The PDK used here is IHP SG13G2 with a modified .lib file: the timing, capacitance and power values were changed, while the .lef, .gds and wire RC files are unchanged. All results below are for the modified .lib, and differ from what the original PDK gives.

--- src/rtl/cmp_pkg.sv ---
// rtl/cmp_pkg.sv - shared definitions for the compare/reduce unit
// Purpose: function codes, FSM state type, single-shot result constants and a
//          helper that classifies a function code as a reduction.
package cmp_pkg;

  localparam logic [2:0] CMP_NOP = 3'b000;
  localparam logic [2:0] CMP_EQ  = 3'b001;
  localparam logic [2:0] CMP_GT  = 3'b010;
  localparam logic [2:0] CMP_LT  = 3'b011;
  localparam logic [2:0] CMP_NE  = 3'b100;
  localparam logic [2:0] CMP_MAX = 3'b101;
  localparam logic [2:0] CMP_MIN = 3'b110;
  localparam logic [2:0] CMP_RSV = 3'b111;

  // Single-shot result encodings (EQ and NE share the value 1).
  localparam int CMP_RES_EQ = 1;
  localparam int CMP_RES_GT = 2;
  localparam int CMP_RES_LT = 3;

  typedef enum logic {
    ST_IDLE  = 1'b0,
    ST_ACCUM = 1'b1
  } cmp_state_t;

  function automatic logic is_reduce(input logic [2:0] fun);
    return (fun == CMP_MAX) || (fun == CMP_MIN);
  endfunction

endpackage

--- src/rtl/cmp_core.sv ---
// rtl/cmp_core.sv - combinational signed/unsigned magnitude comparator
// Purpose: compares a against b in two's-complement or unsigned mode.
// Ports:
//   a, b       in  WIDTH : operands
//   signed_en  in  1     : 1 = signed compare, 0 = unsigned
//   eq, gt, lt out 1     : a == b, a > b, a < b
module cmp_core #(
  parameter int WIDTH = 16
) (
  input  logic [WIDTH-1:0] a,
  input  logic [WIDTH-1:0] b,
  input  logic             signed_en,
  output logic             eq,
  output logic             gt,
  output logic             lt
);

  assign eq = (a == b);
  assign gt = signed_en ? ($signed(a) > $signed(b)) : (a > b);
  assign lt = signed_en ? ($signed(a) < $signed(b)) : (a < b);

endmodule

--- src/rtl/cmp_reduce_u.sv ---
// rtl/cmp_reduce_u.sv - registered compare unit with streaming MAX/MIN reduction
// Purpose: single-shot EQ/GT/LT/NE compares (one result per accepted beat) and
//          MAX/MIN reductions over bursts of up to MAX_BURST beats, reporting
//          the winning value and its beat index.
// Ports:
//   CLK        in  1     : clock, rising edge
//   RST        in  1     : asynchronous active-low reset
//   C_EN       in  1     : beat valid
//   ALU_fun_CU in  3     : function code
//   SIGNED_EN  in  1     : signed compare mode
//   LAST       in  1     : final beat of a reduction burst
//   IN1, IN2   in  WIDTH : operands (IN1 is the reduction stream)
//   CMP_Out    out WIDTH : result value, held between results
//   CMP_IDX    out IDXW  : reduction winner index, 0 for single-shot
//   CMP_flag   out 1     : one-cycle result-valid pulse
//   CMP_ERR    out 1     : burst overflow, qualified by CMP_flag
module cmp_reduce_u
  import cmp_pkg::*;
#(
  parameter  int WIDTH     = 16,
  parameter  int MAX_BURST = 16,
  localparam int IDXW      = $clog2(MAX_BURST)
) (
  input  logic             CLK,
  input  logic             RST,
  input  logic             C_EN,
  input  logic [2:0]       ALU_fun_CU,
  input  logic             SIGNED_EN,
  input  logic             LAST,
  input  logic [WIDTH-1:0] IN1,
  input  logic [WIDTH-1:0] IN2,
  output logic [WIDTH-1:0] CMP_Out,
  output logic [IDXW-1:0]  CMP_IDX,
  output logic             CMP_flag,
  output logic             CMP_ERR
);

  localparam logic [IDXW-1:0] LAST_IDX = IDXW'(MAX_BURST - 1);

  cmp_state_t       r_state;
  logic             r_is_min;
  logic             r_signed;
  logic [WIDTH-1:0] r_best;
  logic [IDXW-1:0]  r_best_idx;
  logic [IDXW-1:0]  r_cnt;
  logic [WIDTH-1:0] r_out;
  logic [IDXW-1:0]  r_idx;
  logic             r_flag;
  logic             r_err;

  cmp_state_t       w_nxt_state;
  logic             w_nxt_is_min;
  logic             w_nxt_signed;
  logic [WIDTH-1:0] w_nxt_best;
  logic [IDXW-1:0]  w_nxt_best_idx;
  logic [IDXW-1:0]  w_nxt_cnt;
  logic [WIDTH-1:0] w_nxt_out;
  logic [IDXW-1:0]  w_nxt_idx;
  logic             w_nxt_flag;
  logic             w_nxt_err;

  logic [WIDTH-1:0] w_cmp_b;
  logic             w_cmp_signed;
  logic             w_eq;
  logic             w_gt;
  logic             w_lt;
  logic             w_win;
  logic             w_force;
  logic [WIDTH-1:0] w_acc_best;
  logic [IDXW-1:0]  w_acc_idx;

  // One comparator serves both modes: during a burst IN1 is compared against
  // the running best under the latched signedness.
  assign w_cmp_b      = (r_state == ST_ACCUM) ? r_best   : IN2;
  assign w_cmp_signed = (r_state == ST_ACCUM) ? r_signed : SIGNED_EN;

  cmp_core #(.WIDTH(WIDTH)) u_core (
    .a         (IN1),
    .b         (w_cmp_b),
    .signed_en (w_cmp_signed),
    .eq        (w_eq),
    .gt        (w_gt),
    .lt        (w_lt)
  );

  // Strict win only, so ties keep the earliest index.
  assign w_win      = r_is_min ? w_lt : w_gt;
  assign w_acc_best = w_win ? IN1   : r_best;
  assign w_acc_idx  = w_win ? r_cnt : r_best_idx;
  assign w_force    = (r_cnt == LAST_IDX);

  always_comb begin
    w_nxt_state    = r_state;
    w_nxt_is_min   = r_is_min;
    w_nxt_signed   = r_signed;
    w_nxt_best     = r_best;
    w_nxt_best_idx = r_best_idx;
    w_nxt_cnt      = r_cnt;
    w_nxt_out      = r_out;
    w_nxt_idx      = r_idx;
    w_nxt_flag     = 1'b0;
    w_nxt_err      = 1'b0;

    case (r_state)
      ST_IDLE: begin
        if (C_EN) begin
          if (is_reduce(ALU_fun_CU)) begin
            w_nxt_is_min   = (ALU_fun_CU == CMP_MIN);
            w_nxt_signed   = SIGNED_EN;
            w_nxt_best     = IN1;
            w_nxt_best_idx = '0;
            w_nxt_cnt      = IDXW'(1);
            if (LAST) begin
              w_nxt_out  = IN1;
              w_nxt_idx  = '0;
              w_nxt_flag = 1'b1;
              w_nxt_cnt  = '0;
            end else begin
              w_nxt_state = ST_ACCUM;
            end
          end else begin
            w_nxt_out = '0;
            case (ALU_fun_CU)
              CMP_EQ:           if (w_eq)  w_nxt_out = WIDTH'(CMP_RES_EQ);
              CMP_GT:           if (w_gt)  w_nxt_out = WIDTH'(CMP_RES_GT);
              CMP_LT:           if (w_lt)  w_nxt_out = WIDTH'(CMP_RES_LT);
              CMP_NE:           if (!w_eq) w_nxt_out = WIDTH'(CMP_RES_EQ);
              CMP_NOP, CMP_RSV: w_nxt_out = '0;
              default:          w_nxt_out = '0;
            endcase
            w_nxt_idx  = '0;
            w_nxt_flag = 1'b1;
          end
        end
      end

      ST_ACCUM: begin
        if (C_EN) begin
          w_nxt_best     = w_acc_best;
          w_nxt_best_idx = w_acc_idx;
          w_nxt_cnt      = r_cnt + IDXW'(1);
          if (LAST || w_force) begin
            w_nxt_out   = w_acc_best;
            w_nxt_idx   = w_acc_idx;
            w_nxt_flag  = 1'b1;
            w_nxt_err   = w_force && !LAST;
            w_nxt_cnt   = '0;
            w_nxt_state = ST_IDLE;
          end
        end
      end

      default: w_nxt_state = ST_IDLE;
    endcase
  end

  always_ff @(posedge CLK or negedge RST) begin
    if (!RST) begin
      r_state    <= ST_IDLE;
      r_is_min   <= 1'b0;
      r_signed   <= 1'b0;
      r_best     <= '0;
      r_best_idx <= '0;
      r_cnt      <= '0;
      r_out      <= '0;
      r_idx      <= '0;
      r_flag     <= 1'b0;
      r_err      <= 1'b0;
    end else begin
      r_state    <= w_nxt_state;
      r_is_min   <= w_nxt_is_min;
      r_signed   <= w_nxt_signed;
      r_best     <= w_nxt_best;
      r_best_idx <= w_nxt_best_idx;
      r_cnt      <= w_nxt_cnt;
      r_out      <= w_nxt_out;
      r_idx      <= w_nxt_idx;
      r_flag     <= w_nxt_flag;
      r_err      <= w_nxt_err;
    end
  end

  assign CMP_Out  = r_out;
  assign CMP_IDX  = r_idx;
  assign CMP_flag = r_flag;
  assign CMP_ERR  = r_err;

endmodule

--- config.mk ---
export PLATFORM = ihp-sg13g2
export DESIGN_NAME = cmp_reduce_u
export DESIGN_NICKNAME = d
export VERILOG_FILES = /design/src/rtl/cmp_pkg.sv /design/src/rtl/cmp_core.sv /design/src/rtl/cmp_reduce_u.sv
export SDC_FILE = /design/constraint.sdc
export NUM_CORES = 1
export LEC_CHECK = 0
export BUFFER_PORTS_ARGS = -buffer_cell sg13g2_buf_2
export CAP_MARGIN = 0
export CORE_ASPECT_RATIO = 0.9
export CORE_MARGIN = 20
export CORE_UTILIZATION = 58
export DETAILED_ROUTE_END_ITERATION = 10
export GPL_TIMING_DRIVEN = 0
export LIB_FILES = /design/modified/sg13g2_stdcell_typ_1p20V_25C.lib
export PLACE_DENSITY = 0.82
export SLEW_MARGIN = 20
export SYNTH_ARGS = -nofsm -noshare
export SYNTH_HDL_FRONTEND = slang
export SYNTH_SLANG_ARGS = --single-unit
--- constraint.sdc ---
create_clock -name CLK -period 2.5 [get_ports CLK]
set_clock_uncertainty 0.1 [all_clocks]
set_input_delay 0.375 -clock CLK [delete_from_list [all_inputs] [get_ports CLK]]
set_output_delay 0.375 -clock CLK [all_outputs]
set_load 0.005 [all_outputs]
--- ihp-sg13g2_excerpts/config.mk ---
# Excerpt of ihp-sg13g2/config.mk
# The design's config.mk overrides what is set with ?=.
export DONT_USE_CELLS += \
sg13g2_lgcp_1 \
sg13g2_sighold \
sg13g2_slgcp_1 \
sg13g2_dfrbp_2
export IO_PLACER_V ?= Metal2
export IO_PLACER_H ?= Metal3
export CORE_MARGIN ?= 17.5
export PLACE_DENSITY ?= 0.65
export MIN_ROUTING_LAYER    ?= Metal2
export MAX_ROUTING_LAYER    ?= Metal5
--- ihp-sg13g2_excerpts/tech.lef ---
# Excerpt of ihp-sg13g2/lef/sg13g2_tech.lef
LAYER Metal2
  TYPE ROUTING ;
  DIRECTION VERTICAL ;
  PITCH 0.48 ;
  WIDTH 0.20 ;
END Metal2
LAYER Metal3
  TYPE ROUTING ;
  DIRECTION HORIZONTAL ;
  PITCH 0.42 ;
  WIDTH 0.20 ;
END Metal3
LAYER Metal4
  TYPE ROUTING ;
  DIRECTION VERTICAL ;
  PITCH 0.48 ;
  WIDTH 0.20 ;
END Metal4
LAYER Metal5
  TYPE ROUTING ;
  DIRECTION HORIZONTAL ;
  PITCH 0.42 ;
  WIDTH 0.20 ;
END Metal5
# Excerpt of ihp-sg13g2/lef/sg13g2_stdcell.lef
SITE CoreSite
  CLASS CORE ;
  SIZE 0.48 BY 3.78 ;
END CoreSite
--- ihp-sg13g2_excerpts/setRC.tcl ---
# Excerpt of ihp-sg13g2/setRC.tcl
# Resistance in kohm and capacitance in pF, per um of wire. Final timing uses extracted values instead.
set_layer_rc -layer Metal2 -resistance 2.53519E-03 -capacitance 1.69121E-04
set_layer_rc -layer Metal3 -resistance 1.54329E-03 -capacitance 1.82832E-04
set_layer_rc -layer Metal4 -resistance 6.31424E-04 -capacitance 1.66454E-04
set_layer_rc -layer Metal5 -resistance 6.84051E-04 -capacitance 8.57431E-05
set_wire_rc -signal -resistance 2.07259E-03 -capacitance 1.73072E-04
set_wire_rc -clock -resistance 2.48603E-03 -capacitance 1.44812E-04
--- ihp-sg13g2_excerpts/modified/cells.lib ---
/* modified .lib: these are not the original PDK's values */
/* An excerpt, not the whole library; the values are the modified ones that the flow read. It holds,
   for a selection of cell families, the type with the most total area after synthesis of run 1. It
   also covers part of the worst setup path after layout of run 1. Some of that path's arcs have
   their delay table, with only the index points near the path's slews and loads. Of an arc's
   conditions, only those that set its delay on the path are kept. The other tables are samples, cut
   to their first index points. Everything else is left out. */
/* /design/modified/sg13g2_stdcell_typ_1p20V_25C.lib (modified) */
library (sg13g2_stdcell_typ_1p20V_25C) {
  delay_model : table_lookup;
  capacitive_load_unit (1,pf);
  leakage_power_unit : "1pW";
  time_unit : "1ns";
  voltage_unit : "1V";
  input_threshold_pct_fall : 50;
  input_threshold_pct_rise : 50;
  nom_voltage : 1.2;
  output_threshold_pct_fall : 50;
  output_threshold_pct_rise : 50;
  slew_lower_threshold_pct_fall : 20;
  slew_lower_threshold_pct_rise : 20;
  slew_upper_threshold_pct_fall : 80;
  slew_upper_threshold_pct_rise : 80;
  power_lut_template (POWER_7x7ds1) {
    variable_1 : input_transition_time;
    variable_2 : total_output_net_capacitance;
  }
  lu_table_template (TIMING_DELAY_7x7ds1) {
    variable_1 : input_net_transition;
    variable_2 : total_output_net_capacitance;
  }
  power_lut_template (passive_POWER_7x1ds1) {
    variable_1 : input_transition_time;
  }
  cell (sg13g2_a21o_1) {
    area : 12.7008;
    cell_leakage_power : 164.628;
    pin (X) {
      direction : "output";
      function : "((A1*A2)+B1)";
    }
    pin (A1) {
      direction : "input";
      capacitance : 0.00298934;
    }
    pin (A2) {
      direction : "input";
      capacitance : 0.00308807;
    }
    pin (B1) {
      direction : "input";
      capacitance : 0.00289479;
    }
  }
  cell (sg13g2_a22oi_1) {
    area : 10.8486;
    pin (Y) {
      direction : "output";
      function : "!((A1*A2)+(B1*B2))";
      timing () {
        related_pin : "A2";
        timing_sense : negative_unate;
        timing_type : combinational;
        when : "(A1 * B1)";
        cell_rise (TIMING_DELAY_7x7ds1) {
          index_1 ("0.0966, 0.174, 0.3294");
          index_2 ("0.001, 0.0234, 0.039");
          values ( \
            "0.0813791, 0.201096, 0.281219", \
            "0.0981189, 0.226334, 0.307051", \
            "0.120655, 0.270853, 0.356411" \
          );
        }
      }
    }
    pin (A1) {
      direction : "input";
      capacitance : 0.00341397;
    }
    pin (A2) {
      direction : "input";
      capacitance : 0.00340526;
    }
    pin (B1) {
      direction : "input";
      capacitance : 0.00334166;
    }
    pin (B2) {
      direction : "input";
      capacitance : 0.00331693;
    }
  }
  cell (sg13g2_and2_1) {
    area : 9.072;
    cell_leakage_power : 147.243;
    pin (X) {
      direction : "output";
      function : "(A*B)";
    }
    pin (A) {
      direction : "input";
      capacitance : 0.00259341;
    }
    pin (B) {
      direction : "input";
      capacitance : 0.00258684;
    }
  }
  cell (sg13g2_and3_1) {
    area : 12.7008;
    pin (X) {
      direction : "output";
      function : "(A*B*C)";
      timing () {
        related_pin : "C";
        timing_sense : positive_unate;
        timing_type : combinational;
        cell_fall (TIMING_DELAY_7x7ds1) {
          index_1 ("0.0186, 0.0966, 0.174");
          index_2 ("0.001, 0.0234");
          values ( \
            "0.0746548, 0.138033", \
            "0.116206, 0.18036", \
            "0.144366, 0.210004" \
          );
        }
      }
    }
    pin (A) {
      direction : "input";
      capacitance : 0.00258643;
    }
    pin (B) {
      direction : "input";
      capacitance : 0.0025647;
    }
    pin (C) {
      direction : "input";
      capacitance : 0.00257293;
    }
  }
  cell (sg13g2_buf_16) {
    area : 45.36;
    cell_leakage_power : 1246.85;
    pin (X) {
      direction : "output";
      function : "A";
    }
    pin (A) {
      direction : "input";
      capacitance : 0.0180729;
    }
  }
  cell (sg13g2_buf_2) {
    area : 9.072;
    pin (X) {
      direction : "output";
      function : "A";
      timing () {
        related_pin : "A";
        timing_sense : positive_unate;
        timing_type : combinational;
        cell_rise (TIMING_DELAY_7x7ds1) {
          index_1 ("0.0186, 0.0966, 0.174");
          index_2 ("0.001, 0.0468");
          values ( \
            "0.0521435, 0.117368", \
            "0.0869628, 0.153192", \
            "0.109492, 0.177099" \
          );
        }
      }
    }
    pin (A) {
      direction : "input";
      capacitance : 0.00277642;
    }
  }
  cell (sg13g2_dfrbpq_1) {
    area : 48.9888;
    cell_leakage_power : 260.363;
    pin (Q) {
      direction : "output";
      function : "IQ";
      timing () {
        related_pin : "CLK";
        timing_sense : non_unate;
        timing_type : rising_edge;
        cell_rise (TIMING_DELAY_7x7ds1) {
          index_1 ("0.0186, 0.0966");
          index_2 ("0.001, 0.0234, 0.039");
          values ( \
            "0.0953503, 0.135149, 0.161572", \
            "0.118269, 0.158418, 0.184912" \
          );
        }
      }
    }
    pin (CLK) {
      direction : "input";
      capacitance : 0.00276968;
      internal_power () {
        rise_power (passive_POWER_7x1ds1) {
          index_1 ("0.0186, 0.0966, 0.174");
          values ( \
            "0.0173435, 0.016737, 0.0167784" \
          );
        }
      }
    }
    pin (D) {
      direction : "input";
      capacitance : 0.00141962;
    }
    pin (RESET_B) {
      direction : "input";
      capacitance : 0.00508666;
    }
    ff (IQ,IQN) {
      clear : "RESET_B'";
      clocked_on : "CLK";
      next_state : "D";
    }
  }
  cell (sg13g2_inv_1) {
    area : 5.4432;
    cell_leakage_power : 34.6518;
    pin (Y) {
      direction : "output";
      function : "!(A)";
      timing () {
        related_pin : "A";
        timing_sense : negative_unate;
        timing_type : combinational;
        cell_rise (TIMING_DELAY_7x7ds1) {
          index_1 ("0.0186, 0.0966");
          index_2 ("0.001, 0.0234");
          values ( \
            "0.0240607, 0.0993294", \
            "0.0466051, 0.149033" \
          );
        }
      }
    }
    pin (A) {
      direction : "input";
      capacitance : 0.00398576;
    }
  }
  cell (sg13g2_mux2_1) {
    area : 18.144;
    cell_leakage_power : 206.925;
    pin (X) {
      direction : "output";
      function : "(!S*A0)+(S*A1)";
      timing () {
        related_pin : "S";
        timing_sense : negative_unate;
        timing_type : combinational;
        when : "(A0 * !A1)";
        cell_fall (TIMING_DELAY_7x7ds1) {
          index_1 ("0.0186, 0.0966");
          index_2 ("0.001, 0.0234");
          values ( \
            "0.138607, 0.204684", \
            "0.171992, 0.237997" \
          );
        }
      }
      internal_power () {
        related_pin : "S";
        rise_power (POWER_7x7ds1) {
          index_1 ("0.0186, 0.0966, 0.174");
          index_2 ("0.001, 0.0234");
          values ( \
            "0.015612, 0.0162667", \
            "0.0154549, 0.0160764", \
            "0.0154013, 0.0159009" \
          );
        }
      }
    }
    pin (A0) {
      direction : "input";
      capacitance : 0.00294738;
    }
    pin (A1) {
      direction : "input";
      capacitance : 0.00305769;
    }
    pin (S) {
      direction : "input";
      capacitance : 0.00535333;
    }
  }
  cell (sg13g2_nand2_1) {
    area : 7.2576;
    cell_leakage_power : 43.8726;
    pin (Y) {
      direction : "output";
      function : "!(A*B)";
    }
    pin (A) {
      direction : "input";
      capacitance : 0.0032611;
    }
    pin (B) {
      direction : "input";
      capacitance : 0.00336528;
    }
  }
  cell (sg13g2_nand3_1) {
    area : 9.072;
    pin (Y) {
      direction : "output";
      function : "!(A*B*C)";
      timing () {
        related_pin : "A";
        timing_sense : negative_unate;
        timing_type : combinational;
        cell_fall (TIMING_DELAY_7x7ds1) {
          index_1 ("0.0186, 0.0966, 0.174");
          index_2 ("0.001, 0.0234");
          values ( \
            "0.0443689, 0.182045", \
            "0.0701148, 0.219252", \
            "0.0864895, 0.254852" \
          );
        }
      }
    }
    pin (A) {
      direction : "input";
      capacitance : 0.00325414;
    }
    pin (B) {
      direction : "input";
      capacitance : 0.00340072;
    }
    pin (C) {
      direction : "input";
      capacitance : 0.00336646;
    }
  }
  cell (sg13g2_nor2_1) {
    area : 7.2576;
    cell_leakage_power : 57.2172;
    pin (Y) {
      direction : "output";
      function : "!(A+B)";
      internal_power () {
        related_pin : "B";
        rise_power (POWER_7x7ds1) {
          index_1 ("0.0186, 0.0966");
          index_2 ("0.001, 0.0234");
          values ( \
            "0.00234026, 0.00277798", \
            "0.00225287, 0.00251261" \
          );
        }
      }
    }
    pin (A) {
      direction : "input";
      capacitance : 0.00364882;
    }
    pin (B) {
      direction : "input";
      capacitance : 0.00350287;
    }
  }
  cell (sg13g2_nor3_1) {
    area : 9.072;
    pin (Y) {
      direction : "output";
      function : "!(A+B+C)";
      timing () {
        related_pin : "B";
        timing_sense : negative_unate;
        timing_type : combinational;
        cell_rise (TIMING_DELAY_7x7ds1) {
          index_1 ("0.0966, 0.174");
          index_2 ("0.001, 0.0234");
          values ( \
            "0.0704325, 0.218193", \
            "0.0820688, 0.237347" \
          );
        }
      }
    }
    pin (A) {
      direction : "input";
      capacitance : 0.00361318;
    }
    pin (B) {
      direction : "input";
      capacitance : 0.00362671;
    }
    pin (C) {
      direction : "input";
      capacitance : 0.00347851;
    }
  }
  cell (sg13g2_o21ai_1) {
    area : 9.072;
    cell_leakage_power : 112.71;
    pin (Y) {
      direction : "output";
      function : "!((A1+A2)*B1)";
      timing () {
        related_pin : "B1";
        timing_sense : negative_unate;
        timing_type : combinational;
        when : "(!A1 * A2)";
        cell_fall (TIMING_DELAY_7x7ds1) {
          index_1 ("0.0186, 0.0966");
          index_2 ("0.001, 0.0234, 0.039");
          values ( \
            "0.0290059, 0.11915, 0.180201", \
            "0.0487528, 0.15666, 0.218629" \
          );
        }
      }
    }
    pin (A1) {
      direction : "input";
      capacitance : 0.00367499;
    }
    pin (A2) {
      direction : "input";
      capacitance : 0.00364125;
    }
    pin (B1) {
      direction : "input";
      capacitance : 0.0034985;
    }
  }
  cell (sg13g2_or2_1) {
    area : 9.072;
    cell_leakage_power : 70.0859;
    pin (X) {
      direction : "output";
      function : "(A+B)";
      timing () {
        related_pin : "A";
        timing_sense : positive_unate;
        timing_type : combinational;
        cell_rise (TIMING_DELAY_7x7ds1) {
          index_1 ("0.0186, 0.0966");
          index_2 ("0.001, 0.0234, 0.039");
          values ( \
            "0.0394567, 0.0856387, 0.116042", \
            "0.0654713, 0.11202, 0.14246" \
          );
        }
      }
    }
    pin (A) {
      direction : "input";
      capacitance : 0.00249344;
    }
    pin (B) {
      direction : "input";
      capacitance : 0.00232009;
    }
  }
  cell (sg13g2_xnor2_1) {
    area : 14.5152;
    cell_leakage_power : 120.756;
    pin (Y) {
      direction : "output";
      function : "!(A^B)";
      timing () {
        related_pin : "B";
        timing_sense : non_unate;
        timing_type : combinational;
        cell_rise (TIMING_DELAY_7x7ds1) {
          index_1 ("0.0186, 0.0966");
          index_2 ("0.001, 0.0234");
          values ( \
            "0.037712, 0.144168", \
            "0.0603513, 0.172978" \
          );
        }
      }
    }
    pin (A) {
      direction : "input";
      capacitance : 0.00640884;
    }
    pin (B) {
      direction : "input";
      capacitance : 0.00580067;
    }
  }
}
# results with the modified .lib
**Yosys cells after proc, flatten, opt, wreduce, memory -nomap -nowiden**

Index checks and enable logic that the tools add are counted.

- Input port bits: 40
- Output and inout bits: 22
- Logic and storage cells: 89
- Register bits: 49

- Bitwise operators: 1
- Add/subtract/negate cells: 1
- Reductions and logical operators: 7
- Mux-type cells: 53
- Magnitude comparators: 4
- Equal/unequal tests: 13

Operators by type and width:

| operator | count |
|---|---|
| 16-bit 2-to-1 mux | 10 |
| 16-bit case mux with 2 select lines | 2 |
| 16-bit case mux with 4 select lines | 1 |
| 4-bit 2-to-1 mux | 13 |
| 16-bit greater-than comparator | 2 |
| 16-bit < comparator | 2 |
| 4-bit case mux with 2 select lines | 3 |
| 1-bit 2-to-1 mux | 20 |
| 16-bit equality test | 1 |
| 3-bit equality test, second input constant | 3 |
| 3-bit by 2-bit equality test with 1-bit output, second input constant | 2 |
| 2-bit != test, second input constant | 3 |
| 3-bit AND reduction | 2 |
| 4-bit by 1-bit adder with 4-bit output, second input constant | 1 |
| 4-bit equality test, second input constant | 1 |
| 2-bit 2-to-1 mux | 2 |
| 1-bit case mux with 2 select lines | 2 |
| 4-bit AND reduction | 1 |
| 3-bit by 1-bit equality test with 1-bit output, second input constant | 1 |
| 3-bit != test, second input constant | 1 |
| 1-bit logical OR | 2 |
| 2-bit by 1-bit != test with 1-bit output, second input constant | 1 |
| 1-bit logical AND | 1 |
| 1-bit zero test | 1 |
| 1-bit inverter | 1 |

**Longest topological paths before layout**

Gate-level depths: netlist of run 1.

- Depth in word-level cells: 8
- Mapped depth: 14
- Gate-level depth less buffers: 10

**Hierarchy**

From an unflattened synthesis of run 1, not the netlist that was laid out.

- Cell total of the unflattened synthesis: 347
- Area total of the unflattened synthesis: 5700.1 um^2

By module, submodules not included:

| module | area each (um^2) | cells each | instances | seq. area each (um^2) |
|---|---|---|---|---|
| cmp_reduce_u | 4678.6 | 246 | 1 | 2400.5 |
| cmp_core | 1021.5 | 101 | 1 | 0.0 |

**Worst setup path after synthesis of run 1**

OpenSTA, ideal clock, no wires.

- Path kind: input -> register
- From: in IN2[13]
- To: reg r_out[6] (netlist: CMP_Out[6])
- Library setup time: 72 ps
- Setup slack: 516 ps
- Buffers on the path: 2
- Arrival time: 1812 ps
- Stages on the path: 12
- Data required time: 2328 ps
- Cell sequence: mux2_2 nand2_2 nand4_1 nor4_2 inv_2 o21ai_1 nand3b_1 a22oi_1 buf_8 buf_16 mux2_1 a21o_1

- Longest elaborated chain between the ends: 8
- Elaborated cells on any way between the ends: 12
- Those cells by class: 4 x order compare; 8 x mux

RTL lines:

| element | line | text |
|---|---|---|
| start, declared | cmp_reduce_u.sv:31 | `input logic [WIDTH-1:0] IN2,` |
| 16-bit 2-to-1 mux (*) | cmp_reduce_u.sv:74 | `assign w_cmp_b = (r_state == ST_ACCUM) ? r_best : IN2;` |
| 16-bit greater-than comparator / 16-bit < comparator (equally long branches) | cmp_core.sv:19, cmp_core.sv:20 |  |
| 1-bit 2-to-1 mux (on tied branches) | cmp_core.sv:19, cmp_core.sv:20 |  |
| 1-bit 2-to-1 mux (*) | cmp_reduce_u.sv:87 | `assign w_win = r_is_min ? w_lt : w_gt;` |
| 16-bit 2-to-1 mux (*) | cmp_reduce_u.sv:88 | `assign w_acc_best = w_win ? IN1 : r_best;` |
| 16-bit 2-to-1 mux (*) | cmp_reduce_u.sv:142 | `if (LAST \|\| w_force) begin` |
| 16-bit 2-to-1 mux (*) | cmp_reduce_u.sv:138 | `if (C_EN) begin` |
| 16-bit case mux with 2 select lines (*) | cmp_reduce_u.sv:104 | `case (r_state)` |
| end signal, assigned | cmp_reduce_u.sv:176 | `r_out <= w_nxt_out;` |
| end, declared | cmp_reduce_u.sv:46 | `logic [WIDTH-1:0] r_out;` |

Mark *: on every way between the ends. The rest lies on a longest branch, timed or not. The select of a mux whose other input is x is not followed.
A chain may end at the register's enable or synchronous reset.

**Final worst setup path of run 1**

- From: reg r_state
- To: reg r_idx[0] (netlist: CMP_IDX[0])

- Longest elaborated chain between the ends: 8
- Elaborated cells on any way between the ends: 19
- Those cells by class: 4 x order compare; 4 x eq/ne; 9 x mux; 1 x bitwise; 1 x reduce/logical

RTL lines:

| element | line | text |
|---|---|---|
| start, declared | cmp_reduce_u.sv:40 | `cmp_state_t r_state;` |
| start signal, assigned | cmp_reduce_u.sv:170 | `r_state <= w_nxt_state;` |
| 16-bit 2-to-1 mux | cmp_reduce_u.sv:74 |  |
| 16-bit greater-than comparator / 16-bit < comparator (equally long branches) | cmp_core.sv:19, cmp_core.sv:20 |  |
| 1-bit 2-to-1 mux (on tied branches) | cmp_core.sv:19, cmp_core.sv:20 |  |
| 1-bit 2-to-1 mux | cmp_reduce_u.sv:87 |  |
| 4-bit 2-to-1 mux | cmp_reduce_u.sv:89 | `assign w_acc_idx = w_win ? r_cnt : r_best_idx;` |
| 4-bit 2-to-1 mux | cmp_reduce_u.sv:142 |  |
| 4-bit 2-to-1 mux | cmp_reduce_u.sv:138 |  |
| 4-bit case mux with 2 select lines | cmp_reduce_u.sv:104 |  |
| end signal, assigned | cmp_reduce_u.sv:177 | `r_idx <= w_nxt_idx;` |
| end, declared | cmp_reduce_u.sv:47 | `logic [IDXW-1:0] r_idx;` |

Parallel ways exist; a longest one is shown, timed or not. The select of a mux whose other input is x is not followed.

**Use of the excerpt's cells after synthesis of run 1**

Instances and area:

| cell | count | area (um^2) |
|---|---|---|
| dfrbpq_1 | 49 | 2400.5 |
| mux2_1 | 52 | 943.5 |
| nor2_1 | 51 | 370.1 |
| a21o_1 | 20 | 254.0 |
| nand2_1 | 33 | 239.5 |
| nand3_1 | 18 | 163.3 |
| o21ai_1 | 18 | 163.3 |
| buf_16 | 3 | 136.1 |
| xnor2_1 | 9 | 130.6 |
| nor3_1 | 14 | 127.0 |
| inv_1 | 23 | 125.2 |
| or2_1 | 10 | 90.7 |
| and2_1 | 9 | 81.6 |
| a22oi_1 | 7 | 75.9 |
| and3_1 | 2 | 25.4 |
| buf_2 | 2 | 18.1 |
| other types (18) | 86 | 945.3 |
| total | 406 | 6290.3 |

**Cell delays on the worst setup path of the routed design of run 1**

Loads are pin plus wire capacitance. Wire resistance can move a delay away from a plain table lookup.

- Path kind: register -> register
- Clock arrival at the launching flip-flop: 0.2242 ns

Arc by arc:

| cell | arc | transitions | wire delay to the input (ns) | input slew (ns) | output load (pF) | cell delay (ns) |
|---|---|---|---|---|---|---|
| dfrbpq_1 | CLK -> Q | rise -> rise | 0.0000 | 0.0471 | 0.0204 | 0.1382 |
| buf_16 | A -> X | rise -> rise | 0.0002 | 0.0551 | 0.0205 | 0.0720 |
| buf_4 | A -> X | rise -> rise | 0.0001 | 0.0193 | 0.0520 | 0.1043 |
| buf_8 | A -> X | rise -> rise | 0.0010 | 0.0615 | 0.0310 | 0.0821 |
| buf_4 | A -> X | rise -> rise | 0.0004 | 0.0278 | 0.0601 | 0.1146 |
| mux2_1 | S -> X | rise -> fall | 0.0015 | 0.0691 | 0.0129 | 0.1952 |
| xnor2_1 | B -> Y | fall -> rise | 0.0001 | 0.0629 | 0.0049 | 0.0696 |
| nand3_1 | A -> Y | rise -> fall | 0.0000 | 0.0666 | 0.0159 | 0.1566 |
| nor3_1 | B -> Y | fall -> rise | 0.0002 | 0.1551 | 0.0044 | 0.1028 |
| o21ai_1 | B1 -> Y | rise -> fall | 0.0000 | 0.0790 | 0.0132 | 0.1007 |
| and3_1 | C -> X | fall -> fall | 0.0003 | 0.0890 | 0.0083 | 0.1330 |
| nand3b_1 | A_N -> Y | fall -> fall | 0.0000 | 0.0407 | 0.0094 | 0.1378 |
| a22oi_1 | A2 -> Y | fall -> rise | 0.0001 | 0.1085 | 0.0132 | 0.1500 |
| buf_8 | A -> X | rise -> rise | 0.0002 | 0.1292 | 0.0158 | 0.1022 |
| buf_8 | A -> X | rise -> rise | 0.0002 | 0.0247 | 0.0984 | 0.0886 |
| buf_16 | A -> X | rise -> rise | 0.0006 | 0.0565 | 0.0143 | 0.0715 |
| buf_2 | A -> X | rise -> rise | 0.0001 | 0.0181 | 0.0402 | 0.1072 |
| mux2_1 | S -> X | rise -> fall | 0.0007 | 0.0843 | 0.0039 | 0.1754 |
| a21o_1 | A2 -> X | fall -> fall | 0.0000 | 0.0390 | 0.0036 | 0.1033 |

- Arrival time: 2.4353 ns
- Data required time: 2.5585 ns
- Setup slack: 0.1232 ns

# results with the modified .lib
==> flow_summary.ini, run 1 <==
[status]
status = finished, final reports clean

[power_and_ir_drop]
peakVddDrop_uv = 4470
pwr-share-clk = 0.095
seqPwrFrac = 0.559
switching_share = 0.205
netSwitchingPower_uw = 834
p_per_area_mw_per_mm2 = 558
power.internal_mw = 3.24
power_frac_comb = 0.346
p_total_mw = 4.07
p_leak_nw = 199

[placed_design]
dp_slack_ps = -694
gp_congestion = 0.503
dp_cells = 488
postPlaceCellArea_mm2 = 0.00699
port-buffer-count = 56
dp_hpwl_um = 11300

[timing]
setup_viol = 0
fmax_mhz = 421
fin_ws_ps = 123
relSlewSlack = 0.861
min_period_ps = 2380
tns_ps = 0
post-route-period-util = 0.951
maxSlewViolCount = 0
drv_fanout = 0
worstMarginPinSlew_ps = 348
rsz0062_at_grt = no
hold_viol = 0

[grt]
grt_pass1_vias = 3280
overflow = 0
antenna_found_initial = 0
track_usage = 0.0939
grt_max_degree = 9
grt_pass1_wl_um = 21800

[logic_synthesis]
synth_compound_gate_area_share = 0.133
ys_top_cells_by_count = 52 x mux2_1, 51 x nor2_1, 49 x dfrbpq_1, 33 x nand2_1, 25 x a21oi_1
synth-simple-area-share = 0.223
synth_top_area_frac = 0.382
synth_seq_cells = 49
syn_inst = 406
synth.most_common_cell = mux2_1
synth_ff_type = dfrbpq_1
synth_comb_area_leader = simple AND/OR/NAND/NOR gates
synth_top_cell_by_area = dfrbpq_1
ys_seq_area_frac = 0.382
avgSynthCellArea_um2 = 15.5
yosys_warnings = 1
synth_area_leaders = dfrbpq_1 38%, mux2_1 15%, nor2_1 5.9%
syn_area_mm2 = 0.00629
yosys.area_share.xor_xnor = 0.0254
synth_cell_type_count = 34
yosys-mux-area-fraction = 0.163
synth_nets = 446

[route]
route.metal3.wl_um = 6260
wl_per_cell_um = 27.8
drt-total-wl_um = 14200
wl_metal4_um = 820
num_vias = 3321
dr.pass1.iters = 4
viasPerCell = 6.50
drt_iter0_markers = 242
drt-metal2-wl_um = 7010
ant_nets = 0
top_layer_used = Metal5
drc = 0

[critical_path]
crit_top_cell = buf_8
required_ps = 2560
arrival_ps = 2440
cp_cell_sequence = buf_16, buf_4, buf_8, buf_4, mux2_1, xnor2_1, nand3_1, nor3_1, o21ai_1, and3_1, nand3b_1, a22oi_1, buf_8, buf_8, buf_16, buf_2, mux2_1, a21o_1
start_kind = register
path_class = register to register
cpMaxStageDelayCell = mux2_1
end_kind = register
cp_max_fo = 8
slowest_delay_ps = 200

[worst_hold_path]
hold_path.class = register to register

[cts]
clk_root_buffer_cell = buf_4
ctsHoldBuffers = 0
cts_buffers = 9
clk_pin_slew_ps = 50
clock_latency_ps = 230
clk_path_buf_depth = 2
cts_max_level = 3
cts_num_sinks = 49
cts_tree = done

[final_layout]
final_cells = 511
final_nets = 546
syn_to_final_growth_pct = 15.9
drive_gt1_frac = 0.194
design_area_mm2 = 0.00729
fillers = 480
n_antenna_cell = 0

[floorplan]
pin_count = 62
start_util = 0.608
row_count = 25
num_tap_cells = 0
die-height_um = 139
dieArea_mm2 = 0.0208
fp.dieW_um = 150
core_area_mm2 = 0.0103

[flow_run]
drv_cap = 0
[power groups by stage]
stage                     Clock (mW)  Sequential (mW)  Combinational [mW]
final                          0.386             2.28                1.41
after floorplan                    0             2.27                1.05
after detailed placement           0             2.30                1.34
after global placement             0             2.28                1.27
after global routing           0.416             2.29                1.50
after CTS                      0.385             2.28                1.37
[cells in the final DEF (no fill, tap or decap), types with 2 or more instances in the layout]
master    count
nor4_1        2
a21o_1       20
or4_1         2
nand2_2       3
mux2_2        5
nor2b_1      11
dfrbpq_1     49
inv_1        23
nand2b_1      2
nor2_1       51
a22oi_1       7
a221oi_1      7
nand3b_1      2
nand4_1       4
or2_1        10
buf_8         5
nand3_1      18
o21ai_1      18
nand2_1      32
buf_2        68
buf_16        3
buf_4        11
a21oi_1      25
and3_1        2
and2_1        9
mux2_1       51
nor3_1       14
xnor2_1       9
xor2_1        2
buf_1        41
[flip-flops by register name, summed over array words and instances (netlist names)]
name and cells:
CMP_ERR 1, CMP_IDX 4, CMP_Out 16, CMP_flag 1
r_best 16, r_best_idx 4, r_cnt 4, r_is_min 1
r_signed 1, r_state 1
[layer usage]
metal   global-route usage  up-vias
Metal1                   -     1646
Metal2               0.228     1530
Metal3               0.153      140
Metal4             0.00197        5
Metal5                   0        -
[worst paths after layout]
| path | from | slack [ps] | end | cells past startpoint |
|---|---|---|---|---|
| setup / recovery | r_state | 120 | CMP_IDX[0] | 18 |
| hold / removal | CMP_Out[0] | 110 | CMP_Out[0] | 2 |
| setup reg to reg | r_state | 120 | CMP_IDX[0] | 18 |
| hold reg to reg | CMP_Out[0] | 110 | CMP_Out[0] | 2 |
| max in group asynchronous | RST | 1430 | CMP_Out[5] | 4 |
| min in group asynchronous | RST | 340 | r_best_idx[2] | 2 |
[worst max-delay path, delay by kind of cell (launching register included)]
family                    cells  cell delay (ps)
muxes                         2              380
and+or+nand+nor               4              530
buffers and inverters         8              730
DFF                           1              140
xor gates and xnor gates      1               70
AOI/OAI and AO/OA             3              350
[area by class of cell]
class / count / area [um^2] / share of cell area
Multi-Input combinational cell: 310 / 3430 / 0.470
Sequential cell: 49 / 2400 / 0.329
Timing Repair Buffer: 89 / 800 / 0.110
Buffer: 23 / 334 / 0.0458
Clock buffer: 16 / 194 / 0.0266
Inverter: 24 / 132 / 0.0182
[logic make-up (layout without fill, tap and decap cells)]
logic type / count (synthesis) / in the layout
xor gates and xnor gates: 11 / 11
and+or+nand+nor: 165 / 165
DFF: 49 / 49
AOI/OAI and AO/OA: 78 / 78
muxes: 56 / 56
buffers and inverters: 47 / 152
[what timing repair did]
item | 4_1_cts | 5_1_grt
pin swaps | 4 | 6
resized for setup | 9 | 6
endpoints found under the setup margin | 32 | 19
setup buffers | 1 | 6
[stage by stage]
stage                     utilization  hold slack [ps]
after floorplan                     -             91.0
after global placement          0.657              102
after detailed placement        0.676             97.2
after CTS                       0.698              108
after global routing            0.705              124
final                           0.705              112
Power figures use the tool's default switching activity.
==> run 2: changes to the inputs <==
- RECOVER_POWER: not set -> 25
# results with the modified .lib
==> run 2 against run 1 <==
- final area about the same
- clock-buffer cell count is the same
- clock power about the same
- die area unchanged
- routed wire length fell by 0.16%
- cell count unchanged
- sequential share of layout area hardly changed
- global-route usage stayed put
- flip-flop and latch count stayed put
- hold slack about the same
- critical endpoint unchanged
- largest power group unchanged
==> flow_summary.ini, run 2 (same netlist as run 1, synthesis figures left out) <==
[final_layout]
n_antenna_cell = 0
multiInputGateArea_mm2 = 0.00343
fillers = 481
syn_to_final_growth_pct = 15.9
drive_gt1_frac = 0.192
layout_commonest_cell = buf_2
final_nets = 546
final_cell_mix = 67 x buf_2, 51 x nor2_1, 51 x mux2_1
regArea_mm2 = 0.00240
design_area_mm2 = 0.00729

[route]
drt_iter0_markers = 242
drc = 0
viasPerCell = 6.50
wl_per_cell_um = 27.7
ant_nets = 0
num_vias = 3319
drt-total-wl_um = 14200
dr.pass1.iters = 4

[cts]
cts_max_level = 3
cts_buffers = 9
ctsHoldBuffers = 0
cts_tree = done
cts_num_sinks = 49
clk_pin_slew_ps = 50
clock_latency_ps = 230
clk_path_buf_depth = 2
clk_root_buffer_cell = buf_4

[critical_path]
start_kind = register
slowest_delay_ps = 200
cp_num_buf_inv = 8
arrival_ps = 2430
path_class = register to register
crit_top_cell = buf_8
crit_family = buffers and inverters
rrSetupSlack_ps = 120
end_kind = register
cp_max_fo = 8
cp_cell_sequence = buf_16, buf_4, buf_8, buf_4, mux2_1, xnor2_1, nand3_1, nor3_1, o21ai_1, and3_1, nand3b_1, a22oi_1, buf_8, buf_8, buf_16, buf_2, mux2_1, a21o_1
cpMaxStageDelayCell = mux2_1
required_ps = 2560

[grt]
grt_pass1_vias = 3280
antenna_found_initial = 0
grt_max_degree = 9
grt_pass1_wl_um = 21800
track_usage = 0.0939
overflow = 0

[timing]
worstMarginPinSlew_ps = 348
min_period_ps = 2380
post-route-period-util = 0.951
setup_viol = 0
rsz0062_at_grt = no
hold_viol = 0
drv_fanout = 0
fmax_mhz = 421
maxSlewViolCount = 0
relSlewSlack = 0.861

[power_and_ir_drop]
p_per_area_mw_per_mm2 = 558
p_leak_nw = 199
peakVddDrop_uv = 4470
p_total_mw = 4.07

[placed_design]
dp_hpwl_um = 11300
port-buffer-count = 56
gp_congestion = 0.503
postPlaceCellArea_mm2 = 0.00699

[status]
status = finished, final reports clean

[floorplan]
die-height_um = 139
start_util = 0.608
core_area_mm2 = 0.0103
row_count = 25
fp.dieW_um = 150
pin_count = 62
num_tap_cells = 0
dieArea_mm2 = 0.0208

[flow_run]
drv_cap = 0

[worst_hold_path]
hold_path.class = register to register
-- run 2: changes by cell type in the layout (fill, tap and decap cells not counted) --
cell	before	now
buf_1	41	42
buf_2	68	67
-- run 2: final cells by class --
class                      count  area share
multi-input combinational    310       0.471
sequential                    49       0.329
timing repair buffer          89       0.110
buffer                        23      0.0458
clock buffer                  16      0.0266
inverter                      24      0.0182
-- run 2: final timing paths --
check	startpoint	end	depth (start not counted)
max	r_state	CMP_IDX[0]	18
min	CMP_Out[0]	CMP_Out[0]	2
max reg2reg	r_state	CMP_IDX[0]	18
min reg2reg	CMP_Out[0]	CMP_Out[0]	2
max in group asynchronous	RST	CMP_Out[5]	4
min in group asynchronous	RST	r_best[10]	2
-- run 2: per-layer routing --
layer | GRT usage | vias to the layer above | wire, um
Metal5 | 0 | - | 81
Metal4 | 0.00197 | 5 | 932
Metal3 | 0.153 | 149 | 6250
Metal2 | 0.228 | 1519 | 6900
Metal1 | - | 1646 | -
-- run 2: report_power, final --
part	internal (mW)	switching, mW
sequential	2.17	0.110
clock	0.188	0.197
combinational	0.882	0.525
-- run 2: worst min-delay path, delay by kind of cell, from the launching register on --
family | cells | cell delay (ps)
flops | 1 | 110
simple gates | 1 | 40
compound gates | 1 | 40
-- run 2: repair_timing --
action	CTS	global route
resized for setup	9	6
setup buffers	1	6
pin swaps	4	6
endpoints found under the setup margin	32	19
-- run 2: stage by stage --
stage	setup WS, ps	utilization	TNS (ps)	hold WS [ps]	instances
after global placement	282	0.657	0	102	462
after floorplan	516	-	0	91.0	406
after detailed placement	-694	0.676	-13180	97.2	488
after global routing	12.0	0.705	0	124	511
final	124	0.705	0	112	511
after CTS	15.6	0.698	0	108	505
==> run 3: changes to the inputs <==
- CELL_PAD_IN_SITES_DETAIL_PLACEMENT: not set -> 1
- CELL_PAD_IN_SITES_GLOBAL_PLACEMENT: not set -> 1
- CORE_MARGIN: 20 -> not set
- CORE_UTILIZATION: 58 -> 41
- PLACE_DENSITY: 0.82 -> not set
- PLACE_DENSITY_LB_ADDON: not set -> 0.1
- clock period: 2.5 -> 2.1 ns (I/O delays scaled with it)
# results with the modified .lib
==> run 3 against run 2 <==
- sequential share of layout area decreased by 1.7 points
- non-clock buffer count increased by 20
- first-iteration DRC count decreased by 38%
- final area increased by 5.6%
- register-to-register slack got worse by 120 ps
- cell count increased by 3.9%
- flip-flop and latch count unchanged
- die area increased by 21%
- clock-buffer cell count unchanged
- via count decreased by 2.3%
- clock power increased by 24%
- worst setup slack got worse by 120 ps
- critical path type unchanged
- highest routed layer is now Metal4
==> flow_summary.ini, run 3 (same netlist as run 1, synthesis figures left out) <==
[floorplan]
row_count = 30
num_tap_cells = 0
fp.dieW_um = 166
dieArea_mm2 = 0.0253
core_area_mm2 = 0.0148
start_util = 0.426
pin_count = 62
die-height_um = 153

[cts]
cts_num_sinks = 49
cts_max_level = 3
clk_pin_slew_ps = 60
cts_tree = done
cts_buffers = 9
clock_latency_ps = 240
ctsHoldBuffers = 0
clk_root_buffer_cell = buf_4
clk_path_buf_depth = 2

[timing]
hold_viol = 0
fin_hold_ws_ps = 109
rsz0062_at_grt = yes
drv_fanout = 0
fmax_mhz = 477
setup_viol = 0
relSlewSlack = 0.851
maxSlewViolCount = 0
worstMarginPinSlew_ps = 374
min_period_ps = 2100
post-route-period-util = 0.999

[placed_design]
gp_congestion = 0.484
postPlaceCellArea_mm2 = 0.00699
port-buffer-count = 56
dp_cells = 488
dp_hpwl_um = 12200

[power_and_ir_drop]
p_per_area_mw_per_mm2 = 660
p_leak_nw = 373
peakVddDrop_uv = 5560
p_total_mw = 5.08

[grt]
grt_pass1_vias = 3480
grt_max_degree = 9
grt_pass1_wl_um = 24200
overflow = 0
antenna_found_initial = 0
track_usage = 0.0863

[final_layout]
drive_gt1_frac = 0.205
fillers = 1030
final_nets = 566
final_cells = 531
final_cell_mix = 70 x buf_2, 54 x buf_1, 51 x nor2_1, 51 x mux2_1, 48 x dfrbpq_1
layout_commonest_cell = buf_2
design_area_mm2 = 0.00770
n_antenna_cell = 0
syn_to_final_growth_pct = 22.4

[route]
num_vias = 3243
drt-total-wl_um = 16100
viasPerCell = 6.11
drc = 0
ant_nets = 0
wl_per_cell_um = 30.4
dr.pass1.iters = 4
drt_iter0_markers = 150

[worst_hold_path]
holdPathEnd = CMP_Out[1]
hold_path.class = register to register
hold_depth = 2
hp-start = CMP_Out[1]

[critical_path]
cp_num_buf_inv = 8
worst-r2r-cell-count = 18
slowest_delay_ps = 190
end_kind = register
rrSetupSlack_ps = 2
crit_top_cell = buf_2
required_ps = 2160
path_class = register to register
r2r-start = r_state
cpMaxStageDelayCell = mux2_2
start_kind = register
cp_max_fo = 8
crit_family = buffers and inverters
cp_cell_sequence = buf_16, buf_2, mux2_2, nand2_2, nand4_1, buf_2, buf_1, nor2_1, o21ai_1, and3_1, nand3b_1, buf_1, buf_2, a221oi_1, nor2_2, buf_8, buf_16, mux2_1
arrival_ps = 2160
r2r_end = r_best[11]

[status]
status = finished, final reports clean

[flow_run]
drv_cap = 0
==> run 3: changes by cell type in the layout (fill, tap and decap cells not counted), sizes merged <==
cell	previous run	this run
buf	128	148
==> run 3: area by class of cell <==
type | count | area [um^2] | share of cell area
Clock buffer | 16 | 194 | 0.0252
Inverter | 24 | 134 | 0.0174
Multi-Input combinational cell | 310 | 3430 | 0.446
Timing Repair Buffer | 110 | 1220 | 0.159
Buffer | 22 | 310 | 0.0403
Sequential cell | 49 | 2400 | 0.312
==> run 3: what timing repair did <==
action / in CTS / in global routing
setup endpoints to repair: 40 / 38
gates resized for setup: 32 / 8
pin swaps: 11 / 19
setup buffers: 10 / 18
==> run 3: where the power goes <==
group | switching (mW) | total [mW] | internal [mW]
Sequential | 0.131 | 2.71 | 2.58
Clock | 0.254 | 0.478 | 0.224
Combinational | 0.682 | 1.90 | 1.21
Total | 1.07 | 5.08 | 4.02
==> run 3: worst max-delay path by stage <==
stage	from	slack [ps]	depth (start not counted)	end
after floorplan	IN2[13]	180	12	CMP_Out[6]
after global placement	IN2[14]	-80	13	CMP_Out[6]
after detailed placement	r_state	-1160	18	CMP_Out[14]
after CTS	r_state	20	17	CMP_Out[14]
after global routing	r_state	-130	18	r_best[9]
final	r_state	2	18	r_best[11]
==> run 3: worst reg2reg max path: stages (launching register included) <==
cell and delay, ps:
dfrbpq_2 140, buf_16 70, buf_2 70, mux2_2 190, nand2_2 50, nand4_1 130
buf_2 110, buf_1 70, nor2_1 50, o21ai_1 80, and3_1 110, nand3b_1 130
buf_1 90, buf_2 70, a221oi_1 170, nor2_2 90, buf_8 90, buf_16 70
mux2_1 130
==> run 3: layer usage <==
metal   global-route usage  vias up  share of wire  wire length (um)
Metal4                   0        0         0.0045                73
Metal3               0.153       21           0.48              7740
Metal1                   -     1686              -                 -
Metal5                   0        -              0                 0
Metal2               0.196     1536           0.52              8320
==> run 3: metrics by stage <==
stage,setup TNS (ps),setup WS (ps),util
global route,-3680,-132,0.522
finish,0,2.25,0.522
detailed placement,-31230,-1160,0.474
floorplan,0,176,-
global placement,-1440,-84.1,0.461
CTS,0,19.2,0.505
